==> src/rtl/scan_mux.sv <==
// Registered N:1 word multiplexer with several channels sharing one select.
// The select comes either from a loadable register (direct mode) or from a one-pass scan counter.
module scan_mux_lane #(
  parameter int WIDTH  = 8,
  parameter int INPUTS = 4,
  parameter int SELW   = 2
) (
  input  logic [INPUTS*WIDTH-1:0] din,
  input  logic [SELW-1:0]         idx,
  input  logic                    enb_n,
  output logic [WIDTH-1:0]        word
);
  logic [INPUTS-1:0][WIDTH-1:0] words;

  assign words = din;
  assign word  = enb_n ? '0 : words[idx];
endmodule

module scan_mux #(
  parameter  int WIDTH    = 8,
  parameter  int INPUTS   = 4,
  parameter  int CHANNELS = 2,
  localparam int SELW     = $clog2(INPUTS)
) (
  input  logic                             clk,
  input  logic                             reset,
  input  logic [CHANNELS*INPUTS*WIDTH-1:0] din,
  input  logic [SELW-1:0]                  sel,
  input  logic                             sel_ld,
  input  logic [CHANNELS-1:0]              enb_n,
  input  logic                             mode,
  input  logic                             scan_start,
  output logic [CHANNELS*WIDTH-1:0]        q,
  output logic [SELW-1:0]                  q_sel,
  output logic                             q_valid,
  output logic                             scan_busy,
  output logic                             scan_done
);
  typedef enum logic {IDLE, SCAN} state_t;

  state_t                             state_q, state_d;
  logic [SELW-1:0]                    cnt_q, cnt_d;
  logic [SELW-1:0]                    sel_r_q, sel_r_d;
  logic [CHANNELS-1:0][WIDTH-1:0]     q_q, q_d;
  logic [SELW-1:0]                    q_sel_q, q_sel_d;
  logic                               q_valid_q, q_valid_d;
  logic                               done_q, done_d;
  logic [SELW-1:0]                    idx;
  logic [CHANNELS-1:0][WIDTH-1:0]     word;
  logic                               sample;

  // A scan only drives the index while mode stays high; dropping mode aborts to direct.
  assign idx = (mode && state_q == SCAN) ? cnt_q : sel_r_q;

  for (genvar c = 0; c < CHANNELS; c++) begin : g_lane
    scan_mux_lane #(.WIDTH(WIDTH), .INPUTS(INPUTS), .SELW(SELW)) u_lane (
      .din   (din[c*INPUTS*WIDTH +: INPUTS*WIDTH]),
      .idx   (idx),
      .enb_n (enb_n[c]),
      .word  (word[c])
    );
  end

  always_comb begin
    state_d   = state_q;
    cnt_d     = cnt_q;
    sel_r_d   = sel_ld ? sel : sel_r_q;
    q_d       = q_q;
    q_sel_d   = q_sel_q;
    q_valid_d = 1'b0;
    done_d    = 1'b0;
    sample    = 1'b0;
    if (!mode) begin
      state_d = IDLE;
      cnt_d   = '0;
      sample  = 1'b1;
    end else if (state_q == SCAN) begin
      sample = 1'b1;
      cnt_d  = cnt_q + SELW'(1);
      if (cnt_q == SELW'(INPUTS-1)) begin
        state_d = IDLE;
        done_d  = 1'b1;
      end
    end else if (scan_start) begin
      state_d = SCAN;
      cnt_d   = '0;
    end
    if (sample) begin
      q_d       = word;
      q_sel_d   = idx;
      q_valid_d = 1'b1;
    end
  end

  always_ff @(posedge clk) begin
    if (reset) begin
      state_q   <= IDLE;
      cnt_q     <= '0;
      sel_r_q   <= '0;
      q_q       <= '0;
      q_sel_q   <= '0;
      q_valid_q <= 1'b0;
      done_q    <= 1'b0;
    end else begin
      state_q   <= state_d;
      cnt_q     <= cnt_d;
      sel_r_q   <= sel_r_d;
      q_q       <= q_d;
      q_sel_q   <= q_sel_d;
      q_valid_q <= q_valid_d;
      done_q    <= done_d;
    end
  end

  assign q         = q_q;
  assign q_sel     = q_sel_q;
  assign q_valid   = q_valid_q;
  assign scan_busy = (state_q == SCAN);
  assign scan_done = done_q;
endmodule

==> config.mk <==
export PLATFORM = asap7
export DESIGN_NAME = scan_mux
export DESIGN_NICKNAME = d
export VERILOG_FILES = /design/src/rtl/scan_mux.sv
export SDC_FILE = /design/constraint.sdc
export NUM_CORES = 1
export LEC_CHECK = 0
export ABC_CLOCK_PERIOD_IN_PS = 360
export CAP_MARGIN = 20
export CORE_ASPECT_RATIO = 1.25
export CORE_MARGIN = 1.5
export CORE_UTILIZATION = 55
export CORNER = TC
export CTS_CLUSTER_DIAMETER = 15
export DETAILED_ROUTE_END_ITERATION = 6
export DONT_BUFFER_PORTS = 1
export PLACE_DENSITY_LB_ADDON = 0.1
export SYNTH_ARGS = -nofsm -noshare
export SYNTH_HDL_FRONTEND = slang
export SYNTH_HIERARCHICAL = 1
export SYNTH_MINIMUM_KEEP_SIZE = 0
export SYNTH_SLANG_ARGS = --single-unit
export TNS_END_PERCENT = 30
==> constraint.sdc <==
# times in ps, capacitances in fF
create_clock -name clk -period 360 [get_ports clk]
set_input_delay 54 -clock clk [delete_from_list [all_inputs] [get_ports clk]]
set_output_delay 54 -clock clk [all_outputs]
set_load 1 [all_outputs]
Word-level counts from Yosys, hierarchy flattened:

Index checks and enable logic that the tools add are counted.

* word-level logic and storage cells: 33
* flip-flop bits (word level): 25
* output and inout bits: 21

* reductions and logical operators: 4
* mux-type cells: 16
* magnitude comparators: 1
* eq/ne operators: 1
* $add $sub $neg: 1
* bitwise logic cells: 2

Operators by type and width (count)
* 8-bit binary-select mux with 2-bit select: 2
* 8-bit two-way mux: 4
* 1-bit two-way mux: 7
* 2-bit two-way mux: 3
* 2-bit by 3-bit < comparator with 1-bit output, second input constant: 1
* 3-bit OR reduction: 1
* 2-bit by 1-bit adder with 2-bit output, second input constant: 1
* 2-bit equality test, second input constant: 1
* 1-bit inverter: 2
* 2-bit nonzero test: 1
* 2-bit OR reduction: 1
* 1-bit logical AND: 1

Longest topological paths before layout:

* depth after elaboration: 5
* gate-level depth with buffers: 9
* gate-level depth less buffers: 8

By module:

The synthesis kept the hierarchy.

Modules (own cells, without submodules)
* scan_mux: sequential area each 7.290 um^2, cells each 118, area each 15.192 um^2, times used 1
* scan_mux_lane: sequential area each 0.000 um^2, cells each 46, area each 4.534 um^2, times used 2

Least setup slack after synthesis:

Ideal clock, no wire load.

* path type: reg-to-reg
* start: register state_q (netlist: scan_busy)
* end: register q_q (netlist bit q[0])
* period minus slack after synthesis: 326.3 ps
* slack: 33.7 ps
* data arrival time: 319.6 ps
* cell stages (with the launch flop): 10
* required time: 353.2 ps
* path through: DFFHQNx1 > INVx2 > AND3x1 > AOI21x1 > INVx2 > BUFx6f > AO21x1 > AO22x2 > AO21x1 > OA211x2

RTL lines
* from (decl): RTL line 41 `state_t state_q, state_d;`
* from (signal assigned): RTL line 105 `state_q <= state_d;`
* to (signal assigned): RTL line 108 `q_q <= q_d;`
* to (decl): RTL line 44 `logic [CHANNELS-1:0][WIDTH-1:0] q_q, q_d;`

==> qor.txt <==
Status -> finished, final reports clean
FP Rows -> 27
Post-synthesis adder-cell area fraction -> 0%
Tcrit/Tclk final -> 94.4%
Max VDD drop -> 3.79 mV
Total CTS buffers -> 3
PortBufs -> 0
Yosys cell types -> 19
M4 WL -> 84 µm
Post-synthesis compound-gate area fraction -> 39.4%
DRC -> 0
H-tree depth -> 1
Clock Path Buffers -> 2
Kind of critical path -> flip-flop to flip-flop
Setup bufs post-CTS -> 0
Fill cell count -> 253
Drt first pass iters -> 3
Largest family of logic cells by synthesized area -> compound AO/OA/AOI/OAI gates
Share of cells above drive strength 1 -> 41.0%
Final Slew Violations -> 0
Synth Cell Area -> 24.3 µm²
Synth top area share -> 30.0%
HPWL after DPL -> 466 µm
Hold-fix buffers, CTS -> 0
Vias in the first global route -> 1718
Final setup margin -> 20.1 ps
CTS sink cnt -> 25
Final setup TNS -> 0 ps
Max-cap violations -> 0
Post-CTS Resized -> 0
Largest net degree at the start of global routing -> 24
Synth Register Bits -> 25
Final antenna-violating net count -> 0
Most frequent cells in the layout -> AO21x1 (48), AND2x2 (38), INVx1 (25), DFFHQNx1 (25), OA211x2 (19)
DR WL/cell -> 2.06 µm
Worst clock skew -> 4.78 ps
Post-Syn Nets -> 283
Synth top area cells -> DFFHQNx1 (30%), AO21x1 (17%), AND2x2 (14%), AO22x2 (9.6%), OA211x2 (9.1%)
Latest clock arrival within the worst-skew pair -> 49 ps
Antenna diodes -> 0
Worst-path fanout max -> 21
Placed cell count -> 255
Mean post-synth cell area -> 0.116 µm²
Final setup fails -> 0
Global route total overflow -> 0
Static Leak -> 21.0 nW
Crit end category -> flip-flop
Reg2Reg Depth -> 9
RSZ-0062 raised after global routing -> false
M2 WL -> 171 µm
Final hold vios -> 0
CTS tree -> built
Total core area -> 42.9 µm²
Final nets -> 279
Synthesized instance count -> 210
Simple-gate portion of the synthesized area -> 19.8%
Hold Crit Depth -> 2
Via count -> 1758
RD Place Congestion -> 0.539
Area grow syn2layout -> 3.79%
Die area -> 93.2 µm²
Worst Tran Pin Value -> 116 ps
Placement Setup Slack -> 23.9 ps
Max frequency -> 2940 MHz
Area leader, netlist -> DFFHQNx1
Crit path DAT -> 389 ps
Die Wd -> 8.94 µm
Synth warn -> 34
GRT Util Overall -> 6.92%
Pwr Density -> 7200 nW/µm²
CTS Root Cell -> BUFx2
Clock slew at reported path FFs -> 40 ps
First-pass GRT wire length -> 835 µm
Minimum clock period -> 340 ps
Startpoint class of the critical path -> flip-flop
Initial DRC count -> 36
Most common cell after layout, fill and taps aside -> AO21x1
XOR/XNOR Fraction of Synth Area -> 0.661%
WP data required -> 409 ps
Post-Layout Cell Count -> 259
Starting Density -> 56.5%
Max transition margin -> 63.7%
Seq/Total Area, Yosys -> 30.0%
Tightest Hold Check Type -> input port to flip-flop
Via density -> 6.79
IO Pins -> 94
Routed Wire Length -> 533 µm
Die Y -> 10.4 µm
Routed length on M3 -> 222 µm
==> routing by layer <==
metal	up-vias	share of wire, %	global-route usage, %
M7	-	0	0
M6	0	0	0
M5	0	10	4.37
M4	46	16	5.54
M3	142	42	12.4
M2	858	32	12.1
M1	712	-	-
==> state kept, by name, indices dropped and copies added, names as in the netlist <==
register	count
scan_busy	1
cnt_q	2
scan_done	1
q_sel	2
q_valid	1
sel_r_q	2
q	16
==> metrics by stage <==
step | total power [mW] | hold slack, ps | util (%) | cell area, µm²
floorplan | 0.150 | 64.2 | - | 24.3
global placement | 0.149 | 66.7 | 57.7 | 24.7
detailed placement | 0.151 | 66.9 | 58.0 | 24.9
CTS | 0.182 | 6.33 | 58.7 | 25.2
global route | 0.187 | 4.05 | 58.7 | 25.2
finish | 0.181 | 7.05 | 58.7 | 25.2
==> report_power, final <==
| part | internal (mW) | switching, mW |
|---|---|---|
| clock network | 0.0114 | 0.0232 |
| logic | 0.0310 | 0.0247 |
| registers | 0.0884 | 0.00245 |
==> cells by family (layout without fill, tap and decap cells) <==
kind of cell / count (synthesis) / in the layout
simple gates: 55 / 55
buf+inv: 39 / 34
xor+xnor: 1 / 1
flops: 25 / 25
compound gates: 90 / 90
==> worst paths after layout <==
path,from,end,slack [ps]
worst min register to register,sel_r_q[1]$_SDFFE_PP0P_,q_sel[1]$_SDFFE_PP0P_,70
worst max-delay path,scan_busy$_SDFF_PP0_,q[15]$_SDFFE_PP0P_,20
worst max register to register,scan_busy$_SDFF_PP0_,q[15]$_SDFFE_PP0P_,20
worst min-delay path,mode,q_sel[0]$_SDFFE_PP0P_,7
==> synthesized netlist by cell type <==
library cell,instances
AO21x1,48
AND2x2,38
DFFHQNx1,25
INVx1,25
OA211x2,19
AO22x2,16
NAND2x1,7
BUFx2,5
BUFx6f,5
NOR2x1,5
AOI21x1,3
INVx2,3
OR3x1,3
AND3x1,2
OAI21x1,2
AO32x1,1
BUFx3,1
OA21x2,1
XOR2x2,1
==> worst max-delay path, cell delays in order, from the launching register on <==
cell,delay [ps]
DFFHQNx1,65
INVx2,22
AND3x1,23
AOI21x1,47
BUFx6f,40
INVx2,27
AO21x1,30
AO22x2,26
AO21x1,21
OA211x2,34
==> final cells by class <==
cell class	instances	area [µm²]	area share (%)
Tap cell	54	1.57	6.25
Clock buffer	4	0.292	1.16
Timing Repair Buffer	2	0.233	0.926
Sequential cell	25	7.29	29.0
Multi-Input combinational cell	146	14.5	57.7
Inverter	28	1.27	5.04
Note: power is estimated with default switching activity, not from simulation.
